===== config.mk =====
export PLATFORM = asap7
export DESIGN_NAME = fp_align_pipe
export DESIGN_NICKNAME = d
export VERILOG_FILES = /design/src/rtl/fpu_pkg.sv /design/src/rtl/fp_shift_sticky.sv /design/src/rtl/fp_align_pipe.sv
export SDC_FILE = /design/constraint.sdc
export NUM_CORES = 1
export LEC_CHECK = 0
export BUFFER_PORTS_ARGS = -buffer_cell BUFx4_ASAP7_75t_R
export CAP_MARGIN = 20
export CORE_MARGIN = 1
export CORE_UTILIZATION = 30
export CORNER = WC
export DETAILED_ROUTE_END_ITERATION = 16
export PLACE_DENSITY_LB_ADDON = 0.3
export SETUP_SLACK_MARGIN = 5.0
export SLEW_MARGIN = 5
export SYNTH_ARGS = -nofsm -noshare
export SYNTH_HDL_FRONTEND = slang
export SYNTH_SLANG_ARGS = --single-unit

===== constraint.sdc =====
# times in ps, capacitances in fF
create_clock -name clk -period 990 [get_ports clk]
set_input_delay 247.5 -clock clk [delete_from_list [all_inputs] [get_ports clk]]
set_output_delay 247.5 -clock clk [all_outputs]
set_load 1 [all_outputs]

===== src/rtl/fpu_pkg.sv =====
// Shared FPU definitions: default field widths, the unpacked operand
// layout and field-slice helpers for IEEE-754 style operands up to 128 bits.
package fpu_pkg;

  localparam int FP_EXP_W_DEF = 11;
  localparam int FP_MAN_W_DEF = 52;

  // Widest operand the slice helpers understand (quad precision layout).
  localparam int FP_MAX_W   = 128;
  localparam int FP_EXP_MAX = 15;
  localparam int FP_MAN_MAX = 112;

  // Operand after unpacking: effective exponent (denormal reported as 1)
  // and explicit hidden bit.
  typedef struct packed {
    logic                  sign;
    logic [FP_EXP_MAX-1:0] eexp;
    logic                  hidden;
    logic [FP_MAN_MAX-1:0] man;
  } fp_unpacked_t;

  function automatic logic f_sign(input logic [FP_MAX_W-1:0] op,
                                  input int exp_w, input int man_w);
    return op[exp_w+man_w];
  endfunction

  function automatic logic [FP_EXP_MAX-1:0] f_exp(input logic [FP_MAX_W-1:0] op,
                                                  input int exp_w, input int man_w);
    logic [FP_MAX_W-1:0] t;
    t = (op >> man_w) & ~({FP_MAX_W{1'b1}} << exp_w);
    return t[FP_EXP_MAX-1:0];
  endfunction

  function automatic logic [FP_MAN_MAX-1:0] f_man(input logic [FP_MAX_W-1:0] op,
                                                  input int man_w);
    logic [FP_MAX_W-1:0] t;
    t = op & ~({FP_MAX_W{1'b1}} << man_w);
    return t[FP_MAN_MAX-1:0];
  endfunction

  function automatic fp_unpacked_t f_unpack(input logic [FP_MAX_W-1:0] op,
                                            input int exp_w, input int man_w);
    fp_unpacked_t u;
    logic [FP_EXP_MAX-1:0] e;
    e        = f_exp(op, exp_w, man_w);
    u.sign   = f_sign(op, exp_w, man_w);
    u.hidden = (e != '0);
    u.eexp   = (e == '0) ? FP_EXP_MAX'(1) : e;
    u.man    = f_man(op, man_w);
    return u;
  endfunction

endpackage


===== src/rtl/fp_shift_sticky.sv =====
// Barrel right shift of a significand with guard/round/sticky handling.
// Build option: FP_ALIGN_STICKY_EN -- when defined, the LSB of the result
// is the OR of every bit at or below the sticky position; otherwise the
// LSB is forced to 0 (truncating alignment).
module fp_shift_sticky #(
  parameter int SIG_W   = 56,
  parameter int SHIFT_W = 11
) (
  input  logic [SIG_W-1:0]   i_sig,
  input  logic [SHIFT_W-1:0] i_shift,
  output logic [SIG_W-1:0]   o_sig
);

  logic [SIG_W-1:0] w_shifted;

  // Shift amounts >= SIG_W naturally yield zero data.
  assign w_shifted = i_sig >> i_shift;

`ifdef FP_ALIGN_STICKY_EN
  logic [SIG_W-1:0] w_keep_mask;
  logic             w_sticky;

  // Bits below the shift amount fall off; a saturated shift drops them all.
  assign w_keep_mask = {SIG_W{1'b1}} << i_shift;
  assign w_sticky    = (|(i_sig & ~w_keep_mask)) | w_shifted[0];
  assign o_sig       = {w_shifted[SIG_W-1:1], w_sticky};
`else
  assign o_sig = w_shifted & {{(SIG_W-1){1'b1}}, 1'b0};
`endif

endmodule


===== src/rtl/fp_align_pipe.sv =====
// Two-stage operand alignment for the FP add/sub datapath: unpack and
// order by magnitude, then shift the smaller significand into place.
// Build option: FP_ALIGN_STICKY_EN (see fp_shift_sticky).
module fp_align_pipe
  import fpu_pkg::*;
#(
  parameter  int EXP_W = FP_EXP_W_DEF,
  parameter  int MAN_W = FP_MAN_W_DEF,
  localparam int W     = 1 + EXP_W + MAN_W,
  localparam int SIG_W = MAN_W + 4
) (
  input  logic             clk,
  input  logic             rst_n,
  input  logic             in_valid,
  output logic             in_ready,
  input  logic [W-1:0]     a,
  input  logic [W-1:0]     b,
  input  logic             sub_op,
  output logic             out_valid,
  input  logic             out_ready,
  output logic [SIG_W-1:0] op1_sig,
  output logic [SIG_W-1:0] op2_sig,
  output logic             op1_sign,
  output logic             op2_sign,
  output logic             eff_sub,
  output logic [EXP_W-1:0] big_exp,
  output logic [EXP_W-1:0] exp_diff,
  output logic             swapped
);

  // Handshake
  logic w_s1_adv, w_s2_adv;
  logic r_vld_p1, r_vld_p2;

  assign w_s2_adv = !r_vld_p2 || out_ready;
  assign w_s1_adv = !r_vld_p1 || w_s2_adv;
  assign in_ready = w_s1_adv;

  // ---- stage 0 -> 1 : unpack and order by magnitude ----
  logic             w_a_sign, w_b_sign, w_a_hid, w_b_hid, w_swap;
  logic [EXP_W-1:0] w_a_exp, w_b_exp, w_a_eexp, w_b_eexp;
  logic [MAN_W-1:0] w_a_man, w_b_man;

  assign w_a_sign = f_sign(FP_MAX_W'(a), EXP_W, MAN_W);
  assign w_b_sign = f_sign(FP_MAX_W'(b), EXP_W, MAN_W) ^ sub_op;
  assign w_a_exp  = EXP_W'(f_exp(FP_MAX_W'(a), EXP_W, MAN_W));
  assign w_b_exp  = EXP_W'(f_exp(FP_MAX_W'(b), EXP_W, MAN_W));
  assign w_a_man  = MAN_W'(f_man(FP_MAX_W'(a), MAN_W));
  assign w_b_man  = MAN_W'(f_man(FP_MAX_W'(b), MAN_W));
  assign w_a_hid  = |w_a_exp;
  assign w_b_hid  = |w_b_exp;
  assign w_a_eexp = w_a_hid ? w_a_exp : EXP_W'(1);
  assign w_b_eexp = w_b_hid ? w_b_exp : EXP_W'(1);
  // Ties keep a as the larger operand.
  assign w_swap   = {w_b_eexp, w_b_man} > {w_a_eexp, w_a_man};

  logic             r_op1_sign_p1, r_op1_hid_p1, r_op2_sign_p1, r_op2_hid_p1, r_swap_p1;
  logic [EXP_W-1:0] r_op1_eexp_p1, r_diff_p1;
  logic [MAN_W-1:0] r_op1_man_p1, r_op2_man_p1;

  // Stage-1 register: capture ordered operands when the stage advances.
  always_ff @(posedge clk or negedge rst_n) begin
    if (!rst_n) begin
      r_vld_p1      <= 1'b0;
      r_op1_sign_p1 <= 1'b0;
      r_op1_hid_p1  <= 1'b0;
      r_op1_eexp_p1 <= '0;
      r_op1_man_p1  <= '0;
      r_op2_sign_p1 <= 1'b0;
      r_op2_hid_p1  <= 1'b0;
      r_op2_man_p1  <= '0;
      r_diff_p1     <= '0;
      r_swap_p1     <= 1'b0;
    end else if (w_s1_adv) begin
      r_vld_p1 <= in_valid;
      if (in_valid) begin
        r_swap_p1     <= w_swap;
        r_op1_sign_p1 <= w_swap ? w_b_sign : w_a_sign;
        r_op1_hid_p1  <= w_swap ? w_b_hid  : w_a_hid;
        r_op1_eexp_p1 <= w_swap ? w_b_eexp : w_a_eexp;
        r_op1_man_p1  <= w_swap ? w_b_man  : w_a_man;
        r_op2_sign_p1 <= w_swap ? w_a_sign : w_b_sign;
        r_op2_hid_p1  <= w_swap ? w_a_hid  : w_b_hid;
        r_op2_man_p1  <= w_swap ? w_a_man  : w_b_man;
        r_diff_p1     <= w_swap ? (w_b_eexp - w_a_eexp) : (w_a_eexp - w_b_eexp);
      end
    end
  end

  // ---- stage 1 -> 2 : align smaller significand ----
  logic [SIG_W-1:0] w_op2_aligned;

  fp_shift_sticky #(
    .SIG_W   (SIG_W),
    .SHIFT_W (EXP_W)
  ) u_shift (
    .i_sig   ({r_op2_hid_p1, r_op2_man_p1, 3'b000}),
    .i_shift (r_diff_p1),
    .o_sig   (w_op2_aligned)
  );

  logic [SIG_W-1:0] r_op1_sig_p2, r_op2_sig_p2;
  logic             r_op1_sign_p2, r_op2_sign_p2, r_eff_sub_p2, r_swap_p2;
  logic [EXP_W-1:0] r_big_exp_p2, r_diff_p2;

  // Stage-2 register: output holding register, frozen while stalled.
  always_ff @(posedge clk or negedge rst_n) begin
    if (!rst_n) begin
      r_vld_p2      <= 1'b0;
      r_op1_sig_p2  <= '0;
      r_op2_sig_p2  <= '0;
      r_op1_sign_p2 <= 1'b0;
      r_op2_sign_p2 <= 1'b0;
      r_eff_sub_p2  <= 1'b0;
      r_big_exp_p2  <= '0;
      r_diff_p2     <= '0;
      r_swap_p2     <= 1'b0;
    end else if (w_s2_adv) begin
      r_vld_p2 <= r_vld_p1;
      if (r_vld_p1) begin
        r_op1_sig_p2  <= {r_op1_hid_p1, r_op1_man_p1, 3'b000};
        r_op2_sig_p2  <= w_op2_aligned;
        r_op1_sign_p2 <= r_op1_sign_p1;
        r_op2_sign_p2 <= r_op2_sign_p1;
        r_eff_sub_p2  <= r_op1_sign_p1 ^ r_op2_sign_p1;
        r_big_exp_p2  <= r_op1_eexp_p1;
        r_diff_p2     <= r_diff_p1;
        r_swap_p2     <= r_swap_p1;
      end
    end
  end

  assign out_valid = r_vld_p2;
  assign op1_sig   = r_op1_sig_p2;
  assign op2_sig   = r_op2_sig_p2;
  assign op1_sign  = r_op1_sign_p2;
  assign op2_sign  = r_op2_sign_p2;
  assign eff_sub   = r_eff_sub_p2;
  assign big_exp   = r_big_exp_p2;
  assign exp_diff  = r_diff_p2;
  assign swapped   = r_swap_p2;

endmodule


### Yosys cells after proc, flatten, opt, wreduce, memory -nomap -nowiden

Index checks and enable logic that the tools add are counted.

* flip-flop bits (word level): 267
* output and inout port bits: 140
* word-level logic and storage cells: 43

* $add $sub $neg: 2
* $lt $le $gt $ge: 1
* shift-type cells: 1
* mux-type cells: 10
* bitwise operators: 2
* reduce and logical (&&, ||, !) cells: 8

Operator list (number)
* 2-to-1 mux 52 bit: 2
* greater-than comparator 63 bit: 1
* right shift 56 x 11 -> 56 bit: 1
* 2-to-1 mux 11 bit: 4
* OR reduction 11 bit: 2
* subtractor 11 bit: 2
* 2-to-1 mux 1 bit: 4
* AND reduction 2 bit: 2
* logical NOT 1 bit: 2
* logical OR 1 bit: 2
* bitwise XOR 1 bit: 2

### Logic depth before layout (Yosys ltp)

Gate-level depths: netlist of the first run.

* depth after elaboration: 4
* depth in mapped cells: 13

### By module

A second synthesis of the first run with hierarchy kept.

* cell total of the unflattened synthesis: 2395
* area total of the unflattened synthesis: 314.870 um2

By module, submodules not included
* fp_align_pipe: times used 1, cells an instance 1736, area each 244.652 um2, sequential area each 101.593 um2
* fp_shift_sticky: times used 1, cells an instance 659, area each 70.217 um2, sequential area each 0.000 um2

### Least setup slack after synthesis of the first run

No wires, ideal clock.

* kind: input -> register
* start point: input a[59]
* end point: register r_diff_p1[7]
* setup time: 36.0 ps
* arrival time: 765.2 ps
* data required time: 954.0 ps
* slack: 188.8 ps
* stages: 12
* buffers on the path: 3
* cell sequence: BUFx4f -> OR4x1 -> OA31x2 -> XOR2x2 -> OA33x2 -> AO21x1 -> AND4x2 -> OAI21x1 -> BUFx3 -> BUFx6f -> NAND3x1 -> AND4x2

* longest elaborated chain between the ends: 4

Ends and longest elaborated chain
* from (decl): RTL line fp_align_pipe.sv:16 `input logic [W-1:0] a,`
* OR reduction 11 bit: RTL line fp_align_pipe.sv:50 `assign w_a_hid = |w_a_exp;`
* 2-to-1 mux 11 bit (*): RTL line fp_align_pipe.sv:52 `assign w_a_eexp = w_a_hid ? w_a_exp : EXP_W'(1);`
* greater-than comparator 63 bit or subtractor 11 bit (tied branches): RTL line fp_align_pipe.sv:55, fp_align_pipe.sv:85
* 2-to-1 mux 11 bit (*): RTL line fp_align_pipe.sv:85 `r_diff_p1 <= w_swap ? (w_b_eexp - w_a_eexp) : (w_a_eexp - w_b_eexp);`
* to (signal assigned): RTL line fp_align_pipe.sv:85
* to (decl): RTL line fp_align_pipe.sv:58 `logic [EXP_W-1:0] r_op1_eexp_p1, r_diff_p1;`

Every way passes the cells marked *; elsewhere a longest branch is shown, timed or not.
A chain may end at the register's enable or synchronous reset.

### Worst setup path after layout of the first run

* start point: input a[9]
* end point: register r_op2_man_p1[16]

* longest elaborated chain between the ends: 2

Ends and longest elaborated chain
* greater-than comparator 63 bit: RTL line fp_align_pipe.sv:55 `assign w_swap = {w_b_eexp, w_b_man} > {w_a_eexp, w_a_man};`
* 2-to-1 mux 52 bit: RTL line fp_align_pipe.sv:84 `r_op2_man_p1 <= w_swap ? w_a_man : w_b_man;`
* to (signal assigned): RTL line fp_align_pipe.sv:84
* to (decl): RTL line fp_align_pipe.sv:59 `logic [MAN_W-1:0] r_op1_man_p1, r_op2_man_p1;`

No other way between the ends.

==> impl_results.md, run 1 <==
- Outcome: completed
- Max FO, Critical Path: 47
- Initial core utilization: 0.3033
- Leak Pwr: 3466 nW
- Clock share of power: 0.229
- R2R depth: 10
- Max incr delay on CP: 134 ps
- Area delta synth->final: 15.02%
- Period Utilization, post-route: 0.8085
- Clk Latency, worst-skew pair: 134 ps
- Vias: ~23000
- Routed wire length per instance: ~2.8 µm
- # port buffers: 268
- Int Pwr: 0.0005991 W
- Power per Cell Area: around 2800 nW/µm²
- GR Util M2: 0.2335
- GP Congestion: between 0.5 and 0.6
- Cell repeated most along the worst path: OA211x2
- Sequential share of power: 0.335
- Hold Buf Count CTS: 0
- Vias per cell: 7.663
- Clk pin slew, worst setup/hold paths: 23 ps
- Seq/Total Area, Yosys: 0.3437
- First-pass GRT wire length: 12330 µm
- WP data required: 1084 ps
- CP Data Arrival Time: 895 ps
- Initial DRT Pass Iterations: 4
- Sw power: 0.0003292 W
- Rows: 115
- Netlist Area Pre-Place: 294.4 µm²
- Syn Inst Count: 2300
- Synthesized flop and latch total: 267
- Actual slew at the worst max-slew pin: 254.1 ps
- Fin cells: 2999
- Comb power frac: 0.436
- Min Clock Period, post-route: 800.5 ps
- CP Launch Type: input port
- Pin count of the biggest net entering global routing: 87
- Final net count: roughly 2800
- Core area: 970.8 µm²
- Synthesis warning total: 1
- CTS root buffer: BUFx8
- Setup violators final: 0
- Commonest cells after routing, fill and taps aside: INVx1 (304), DFFASRHQNx1 (267), TIEHIx1 (267), BUFx4 (267), OA211x2 (241)
- Clock buffer depth: 3
- Ant. Diodes: 0
- First-iteration detailed-routing DRC count: 649
- Drc violations: 0
- Die area: 1111 µm²
- Total wire length: around 8500 µm
- HP Class: reg -> reg
- Unrepaired setup endpoints after global routing: false
- Clock Skews: 15.79 ps
- Die Ht: 33.33 µm
- Setup bufs post-CTS: 0
- Relative max-transition margin: 0.2059
- DIE WIDTH: 33.33 µm
- Cts repair resizes: 0
- Post-DP HPWL: roughly 6400 µm
- Vias in the first global route: 19759
- CTS Sinks: 267
- Number of max-cap violations: 0
- WS Path Type: in -> reg
- Cell variety after synth: 43
- M3 Use GR: 0.1616
- Net Sw Frac: 0.3533
- WHS Path Cells: 1
- Multi-input gate area: 164.0 µm²
- Num CTS Buffers: 19
- I/O Pins: 273
- TritonCTS clock tree: built
- Max-slew violations: 0
- Fmax: 1.249 GHz
- Layer carrying the most global-route usage: M2
- Sequential cell area: 101.2 µm²
- Placed Instances: 2966
- Peak supply drop: 1.458 mV
- FILL cells: 4845
- Setup tns final: 0 ps
- Post-route antenna net violation count: 0
- Top FF cell, synth: DFFASRHQNx1
- Total track usage: 0.08849
- CP cell instances: BUFx4 -> XNOR2x2 -> OA211x2 -> OA211x2 -> AND2x2 -> AO221x1 -> AOI221x1 -> BUFx2 -> OA211x2 -> AO21x1 -> OA21x2
- Final hold violation count: 0
- H-tree depth: 1
- Endpoint class of the critical path: flop
- Layout cell share with drive strength beyond 1: 0.4179
- Slowest cell on crit path: BUFx2
- Most common cell after layout, fill and taps aside: INVx1
- Syn_area_per_cell: 0.1280 µm²
- Fraction of registers with async set/reset: 1.000
- Grt ovf: 0
- M4 global-route usage: 0.02736
==> synth_stat cells, types with 5 or more instances <==
library cell | number | area share
OA21x2 | 183 | 0.063
AO22x1 | 31 | 0.014
AND2x2 | 208 | 0.062
AOI21x1 | 106 | 0.042
OR5x1 | 5 | 0.0020
AO31x2 | 7 | 0.0055
OAI21x1 | 13 | 0.0051
NAND2x1 | 188 | 0.056
NOR2x1 | 13 | 0.0039
AND3x1 | 31 | 0.0092
OA211x2 | 241 | 0.095
AO211x2 | 8 | 0.0063
OA31x2 | 33 | 0.025
XOR2x2 | 5 | 0.0027
BUFx3 | 16 | 0.0048
AND4x1 | 17 | 0.0059
AND5x1 | 5 | 0.0020
DFFASRHQNx1 | 267 | 0.34
OR2x2 | 24 | 0.0071
BUFx4f | 7 | 0.0028
OR3x1 | 38 | 0.011
MAJx2 | 26 | 0.012
AO32x1 | 21 | 0.0083
AO221x1 | 23 | 0.011
BUFx2 | 179 | 0.044
INVx1 | 308 | 0.046
AOI211x1 | 11 | 0.0065
OR4x1 | 18 | 0.0062
AO21x1 | 196 | 0.058
XNOR2x2 | 38 | 0.021
AOI22x1 | 13 | 0.0064
==> state kept, by name, indices dropped and copies added, names as in the netlist <==
signal,count
r_op1_man_p1,52
swapped,1
r_op2_man_p1,52
exp_diff,11
eff_sub,1
op2_sign,1
r_op1_eexp_p1,11
r_op1_sign_p1,1
r_op2_hid_p1,1
op1_sig,53
r_op2_sign_p1,1
op2_sig,55
out_valid,1
big_exp,11
r_diff_p1,11
r_swap_p1,1
r_op1_hid_p1,1
op1_sign,1
r_vld_p1,1
==> metal layers <==
metal,vias to the layer above,wire [µm]
M7,-,0
M6,0,0
M4,154,853
M2,13076,3690
M1,8461,-
M3,1289,3754
M5,0,177
==> power by group through the flow <==
stage          Combinational, W  Sequential, W  Clock [W]
6_report               0.000406       0.000312   0.000214
5_1_grt                0.000428       0.000315   0.000225
4_1_cts                0.000407       0.000312   0.000218
3_5_place_dp           0.000406       0.000316          0
3_3_place_gp           0.000406       0.000316          0
2_1_floorplan          0.000312       0.000308          0
==> final cells by class <==
cell class | instances | area share
tie cells | 271 | 0.03500
well taps | 288 | 0.02480
clock buffers | 26 | 0.01989
multi-input cells | 1518 | 0.4842
inverters | 308 | 0.03995
clock inverters | 7 | 0.003272
flip-flops and latches | 267 | 0.2989
repair buffers | 314 | 0.09402
==> cell families (layout without fill, tap and decap cells) <==
family | Yosys count | after routing | synth area share
AO/OA/AOI/OAI | 892 | 892 | 0.3508
AND/OR/NAND/NOR | 554 | 554 | 0.1691
buffers and inverters | 513 | 655 | 0.09908
flip-flops | 267 | 267 | 0.3437
XOR/XNOR | 44 | 44 | 0.02402
adder cells (fa/ha/maj) | 28 | 28 | 0.01297
other | 2 | 271 | 0.0002971
==> final timing paths <==
check                              from               end  slack, ps
setup / recovery                   a[9]  r_op2_man_p1[16]        190
min in group asynchronous         rst_n           swapped        113
setup reg to reg           r_diff_p1[0]        op2_sig[6]        262
max in group asynchronous         rst_n       op1_sig[15]        650
hold / removal                r_swap_p1         r_swap_p1         92
hold reg to reg               r_swap_p1         r_swap_p1         92
==> through the flow <==
stage | setup WS, ps | utilization | instance area [µm²] | hold slack [ps] | total power, W
after CTS | 207.9 | 0.3488 | 338.7 | 93.44 | 0.0009371
after global placement | 70.32 | 0.3408 | 330.8 | 95.16 | 0.0007219
after detailed placement | 71.99 | 0.3408 | 330.8 | 93.62 | 0.0007226
final | 189.5 | 0.3488 | 338.7 | 91.59 | 0.0009317
after floorplan | 188.8 | - | 306.2 | 84.30 | 0.0006205
after global routing | 184.4 | 0.3488 | 338.7 | 98.20 | 0.0009678
==> worst max-delay path, delay by kind of cell <==
family	cells	cell delay [ps]
compound gates	7	370
buf+inv	2	167
xor+xnor	1	53
simple gates	1	31
Note: power is estimated with default switching activity, not from simulation.
==> run 2: changes to the inputs <==
--- a/config.mk
+++ b/config.mk
@@ -5,6 +5,7 @@
 export SDC_FILE = /design/constraint.sdc
 export NUM_CORES = 1
 export LEC_CHECK = 0
+export ABC_AREA = 1
 export BUFFER_PORTS_ARGS = -buffer_cell BUFx4_ASAP7_75t_R
 export CAP_MARGIN = 20
 export CORE_MARGIN = 1
==> constraint.sdc (replaced) <==
# times in ps, capacitances in fF
create_clock -name clk -period 810 [get_ports clk]
set_input_delay 202.5 -clock clk [delete_from_list [all_inputs] [get_ports clk]]
set_output_delay 202.5 -clock clk [all_outputs]
set_load 1 [all_outputs]
==> run 2 against run 1 <==
Compared with the run above:
- utilization is 0.35 points lower
- critical endpoint unchanged
- clock-buffer cell count unchanged
- via count grew 2.5%
- register-to-register slack lost 81 ps
- critical path type unchanged
- sequential power grew 21%
- global-route usage fell by 0.61 points
==> impl_results.md, run 2 <==
- First-iteration detailed-routing DRC count: 451
- WS Path Type: in -> reg
- Final net count: 3237
- Synthesized flop and latch total: about 270
- Post-DP HPWL: 6572 µm
- Outcome: completed
- Number of max-cap violations: 0
- HP Class: in -> async
- CTS Sinks: 267
- Peak supply drop: 2.140 mV
- Cell taking the most area after synthesis: DFFASRHQNx1
- Die area: 1218 µm²
- Synth top cells by count: OAI21x1 (447), INVx1 (415), NOR2x1 (355), AOI21x1 (323), NAND2x1 (297)
- Fmax: 1.550 GHz
- Unrepaired setup endpoints after global routing: false
- Fraction of registers with async set/reset: 1.000
- Syn_area_per_cell: 0.1219 µm²
- Leak Pwr: 3369 nW
- Vias in the first global route: 21081
- R2R depth: 11
- Clk pin slew, worst setup/hold paths: 24 ps
- Cell variety after synth: 38
- I/O Pins: 273
- Period Utilization, post-route: 0.7963
- Post-synth top area share: 0.3116
- Post-route antenna net violation count: 0
- Routed wire length per instance: 2.445 µm
- Initial DRT Pass Iterations: 4
- Syn Inst Count: around 2700
- WP data required: between 900 and 1000 ps
- Largest register FFs: 55
- Initial core utilization: 0.3028
- Clock buffer depth: 3
- Setup bufs post-CTS: 0
- Vias: roughly 24000
- Relative max-transition margin: 0.1837
- Synthesis warning total: 1
- Most frequent cell after synthesis: OAI21x1
- Total wire length: about 8400 µm
- CP Data Arrival Time: 735 ps
- Layout cell share with drive strength beyond 1: 0.1647
- GP Congestion: between 0.5 and 0.6
- # port buffers: 268
- Final hold violation count: 0
- WL M3: approximately 3800 µm
- CTS root buffer: BUFx8
- Clock Skews: about 13 ps
- Rows: 121
- Vias per cell: just under 7
- Max FO, Critical Path: 19
- First-pass GRT wire length: 12700 µm
- Setup tns final: 0 ps
- Most common cell after layout, fill and taps aside: OAI21x1
- Min Clock Period, post-route: between 600 and 700 ps
- Die Ht: roughly 35 µm
- Commonest cells after routing, fill and taps aside: OAI21x1 (447), INVx1 (407), NOR2x1 (355)
- Fin cells: roughly 3400
- Placed Instances: 3382
- Cts repair resizes: 0
- Total track usage: 0.08241
- Clk Latency, worst-skew pair: 132 ps
- Max-slew violations: 0
- M2 Routed Length: 3655 µm
- Endpoint class of the critical path: flop
- Ant. Diodes: 0
- Top FF cell, synth: DFFASRHQNx1
- Actual slew at the worst max-slew pin: between 200 and 300 ps
- Power per Cell Area: 3628 nW/µm²
- Grt ovf: 0
- DR WL M4: 561 µm
- Setup violators final: 0
- Seq/Total Area, Yosys: 0.3116
- Pin count of the biggest net entering global routing: 63
- H-tree depth: 1
- Num CTS Buffers: 19
- Core area: 1073 µm²
- Area contributors post-synth: DFFASRHQNx1 (31%), OAI21x1 (16%), AOI21x1 (12%)
- Hold Buf Count CTS: 0
- TritonCTS clock tree: built
- Area delta synth->final: 14.06%
- CP Launch Type: input port
- DIE WIDTH: 34.90 µm
- Netlist Area Pre-Place: 324.8 µm²
- Drc violations: 0
-- run 2: routing by layer --
metal,GRT usage,part of all wire,up-vias
M1,-,-,9064
M3,0.1508,0.45,983
M2,0.2112,0.44,13334
M5,0.02458,0.046,0
M4,0.01894,0.067,183
M7,0,0,-
M6,0,0,0
-- run 2: area by class of cell --
| cell class | instances | area (µm²) |
|---|---|---|
| clock inverter | 7 | 0.6853 |
| inverter | 422 | 18.84 |
| tap | 303 | 8.835 |
| multi-input combinational | 1794 | 187.9 |
| sequential | 267 | 101.2 |
| timing repair buffer | 327 | 34.39 |
| clock buffer | 26 | 6.707 |
| tie | 271 | 11.85 |
| fill | 5400 | 702.2 |
-- run 2: logic make-up (layout without fill, tap and decap cells) --
family	count (synthesis)	count (layout)	synth area share
compound gates	973	973	0.3366
simple gates	754	754	0.2092
buf+inv	601	782	0.1095
flops	267	267	0.3116
xor+xnor	58	58	0.02864
fa+ha+maj	9	9	0.004085
other cells	2	271	0.0002694
-- run 2: report_power, final --
part           internal [W]  switching, W  total [W]
sequential         0.000343     0.0000321   0.000376
combinational      0.000276      0.000429   0.000707
clock              0.000139      0.000122   0.000261
total              0.000758      0.000583    0.00134
-- run 2: path summary, 6_finish.rpt --
path	slack, ps	to	start
worst max-delay path	165	r_op2_man_p1[16]	b[54]
worst min-delay path	73	op1_sig[49]	rst_n
worst max register to register	181	op2_sig[19]	r_diff_p1[10]
worst min register to register	83	op2_sig[32]	op2_sig[32]
max in group asynchronous	548	r_op1_man_p1[7]	rst_n
min in group clk	83	op2_sig[32]	op2_sig[32]
-- run 2: metrics by stage --
stage	instance area (µm²)	power, W	hold WS (ps)	setup slack [ps]	utilization
floorplan	336.5	0.0009231	79.46	143.8	-
global placement	362.4	0.001090	83.89	43.41	0.3379
finish	370.4	0.001344	72.55	165.0	0.3453
CTS	369.8	0.001354	66.24	173.6	0.3448
global route	370.4	0.001407	66.57	147.6	0.3453
detailed placement	362.4	0.001092	84.58	39.74	0.3379
-- run 2: worst max-delay path: stages --
cell and delay [ps]:
BUFx4 39, INVx1 30, NOR2x1 33, NOR2x1 47, NAND2x1 46, INVx2 21, OAI21x1 23, NAND2x1 35
NAND2x1 22, OAI21x1 24, NAND2x1 18, OAI21x1 29, BUFx6f 48, BUFx6f 55, OAI21x1 25, OAI21x1 24
==> run 3: changes to the inputs <==
==> constraint.sdc (replaced) <==
# times in ps, capacitances in fF
create_clock -name clk -period 520 [get_ports clk]
set_input_delay 130 -clock clk [delete_from_list [all_inputs] [get_ports clk]]
set_output_delay 130 -clock clk [all_outputs]
set_load 1 [all_outputs]
==> run 3 against run 2 <==
Compared with the run above:
- the run now ends with setup timing unresolved
- clock-buffer cell count rose by 2
- wire length rose by 4.5%
- total power rose by 67%
- clock skew rose by 2.9 ps
- sequential cell count did not move
- critical endpoint is now op2_sig[6]
==> impl_results.md, run 3 (synthesis results as in run 2) <==
- Peak supply drop: 3.833 mV
- GP Congestion: around 0.57
- CP Data Arrival Time: 626 ps
- Actual slew at the worst max-slew pin: 211.4 ps
- Setup violators final: 6
- Drc violations: 0
- Grt ovf: 0
- Endpoint class of the critical path: flop
- Relative max-transition margin: 0.3395
- Setup crit start: r_diff_p1[7]
- CP Launch Type: flop
- Final Cell Area: 420.6 µm²
- Final net count: 3643
- CTS Sinks: about 270
- R2R Path Start: r_diff_p1[7]
- Leak Pwr: approximately 4300 nW
- Initial core utilization: 0.3028
- Outcome: finished, violations left
- FILL cells: 5444
- Most common cell after layout, fill and taps aside: OAI21x1
- Die area: 1218 µm²
- Slowest cell on crit path: DFFASRHQNx1
- Ant. Diodes: 0
- FF-to-FF setup slack: -6 ps
- I/O Pins: around 270
- Num CTS Buffers: 20
- Initial DRT Pass Iterations: 4
- Dpl cell area: 397.0 µm²
- Post-DP HPWL: 7020 µm
- Total wire length: 8728 µm
- Setup tns final: -23.80 ps
- HP Class: in -> reg
- First-pass GRT wire length: 13120 µm
- Commonest cells after routing, fill and taps aside: OAI21x1 (447), INVx1 (383), AOI21x1 (323)
- Power per Cell Area: ~5300 nW/µm²
- Clock Skews: approximately 16 ps
- H-tree depth: 1
- Min Clock Period, post-route: 526.1 ps
- TritonCTS clock tree: built
- DIE WIDTH: 34.90 µm
- Layout cell share with drive strength beyond 1: 0.3095
- Routed wire length per instance: 2.282 µm
- Die Ht: 34.90 µm
- Failing checks: setup timing
- # port buffers: 268
- Number of max-cap violations: 0
- Final hold violation count: 0
- Vias per cell: 6.626
- Worst Hold End: out_valid
- Fin cells: 3825
- Fmax: 1.901 GHz
- CP cell instances: AND4x2 -> BUFx12f -> BUFx4f -> AOI21x1 -> OAI21x1 -> NAND2x1 -> AND2x2 -> NOR2x1 -> OAI21x1 -> AOI21x1 -> NAND2x1 -> AOI21x1
- Vias in the first global route: 22573
- Min Hold Slack: 16.07 ps
- Clk pin slew, worst setup/hold paths: 22 ps
- Period Utilization, post-route: 1.012
- Max-slew violations: 0
- Total track usage: 0.08479
- WS Path Type: reg -> reg
- Final WS setup: -6.093 ps
- Total power: 0.002248 W
- First-iteration detailed-routing DRC count: around 340
- Area delta synth->final: 29.50%
- Unrepaired setup endpoints after global routing: true
- Max incr delay on CP: between 80 and 90 ps
- Clk Latency, worst-skew pair: 135 ps
- WHS Path Cells: 2
- CTS root buffer: BUFx8
- Post-route antenna net violation count: 0
- R2R depth: 12
- WP data required: slightly above 600 ps
- Max FO, Critical Path: 7
- Vias: 25344
- Core area: 1073 µm²
- RR Endpoint: op2_sig[6]
- Clock buffer depth: 3
- Rows: 121
- Largest register FFs: 55
- Worst Min Path Start: out_ready
- Cell repeated most along the worst path: AOI21x1
- Pin count of the biggest net entering global routing: 67
- Placed Instances: between 3000 and 4000
run 3: layout make-up:
| cell class | instances | area [µm²] | area share |
|---|---|---|---|
| clock buffer | 28 | 7.407 | 0.01761 |
| clock inverter | 8 | 0.8019 | 0.001907 |
| inverter | 422 | 19.33 | 0.04597 |
| multi-input combinational | 1794 | 196.5 | 0.4672 |
| sequential | 267 | 101.2 | 0.2407 |
| tap | 303 | 8.835 | 0.02101 |
| tie | 271 | 11.85 | 0.02818 |
| timing repair buffer | 732 | 74.62 | 0.1774 |
run 3: worst max path at each step:
| stage | to | cells past startpoint | slack [ps] |
|---|---|---|---|
| 2_1_floorplan | r_op1_man_p1[26] | 13 | -69 |
| 6_report | op2_sig[6] | 12 | -6 |
| 3_5_place_dp | r_op2_man_p1[31] | 16 | -160 |
| 4_1_cts | op2_sig[11] | 12 | -8 |
| 5_1_grt | op2_sig[4] | 13 | -27 |
| 3_3_place_gp | r_op2_man_p1[31] | 16 | -160 |
run 3: per-layer routing:
| layer | up-vias | track usage | wire (µm) |
|---|---|---|---|
| M6 | 0 | 0 | 0 |
| M4 | 179 | 0.01913 | 636 |
| M1 | 9875 | - | - |
| M3 | 1081 | 0.1624 | 4129 |
| M2 | 14209 | 0.2169 | 3695 |
| M7 | - | 0 | 0 |
| M5 | 0 | 0.01647 | 268 |
run 3: metrics by stage:
stage	setup WS (ps)	util
after detailed placement	-159.9	0.3702
after global routing	-27.20	0.3921
after global placement	-159.8	0.3702
after floorplan	-68.75	-
final	-6.093	0.3921
after CTS	-8.449	0.3817
run 3: power by group:
group          switching [W]  internal, W
registers          0.0000489     0.000535
clock network       0.000194     0.000240
logic               0.000714     0.000512
total               0.000957      0.00129
run 3: worst max-delay path, delay by kind of cell (launching register included):
kind	cells	cell delay [ps]
AO/OA/AOI/OAI	5	135
buffers and inverters	2	74
flip-flops	1	89
AND/OR/NAND/NOR	5	181
run 3: what timing repair did:
item | 4_1_cts | 5_1_grt
pin swaps | 28 | 127
hold buffers | 1 | 0
resized for setup | 58 | 182
setup buffers | 10 | 38
gates cloned | 2 | 12
endpoints found under the hold margin | 2 | 0
endpoints found under the setup margin | 165 | 178
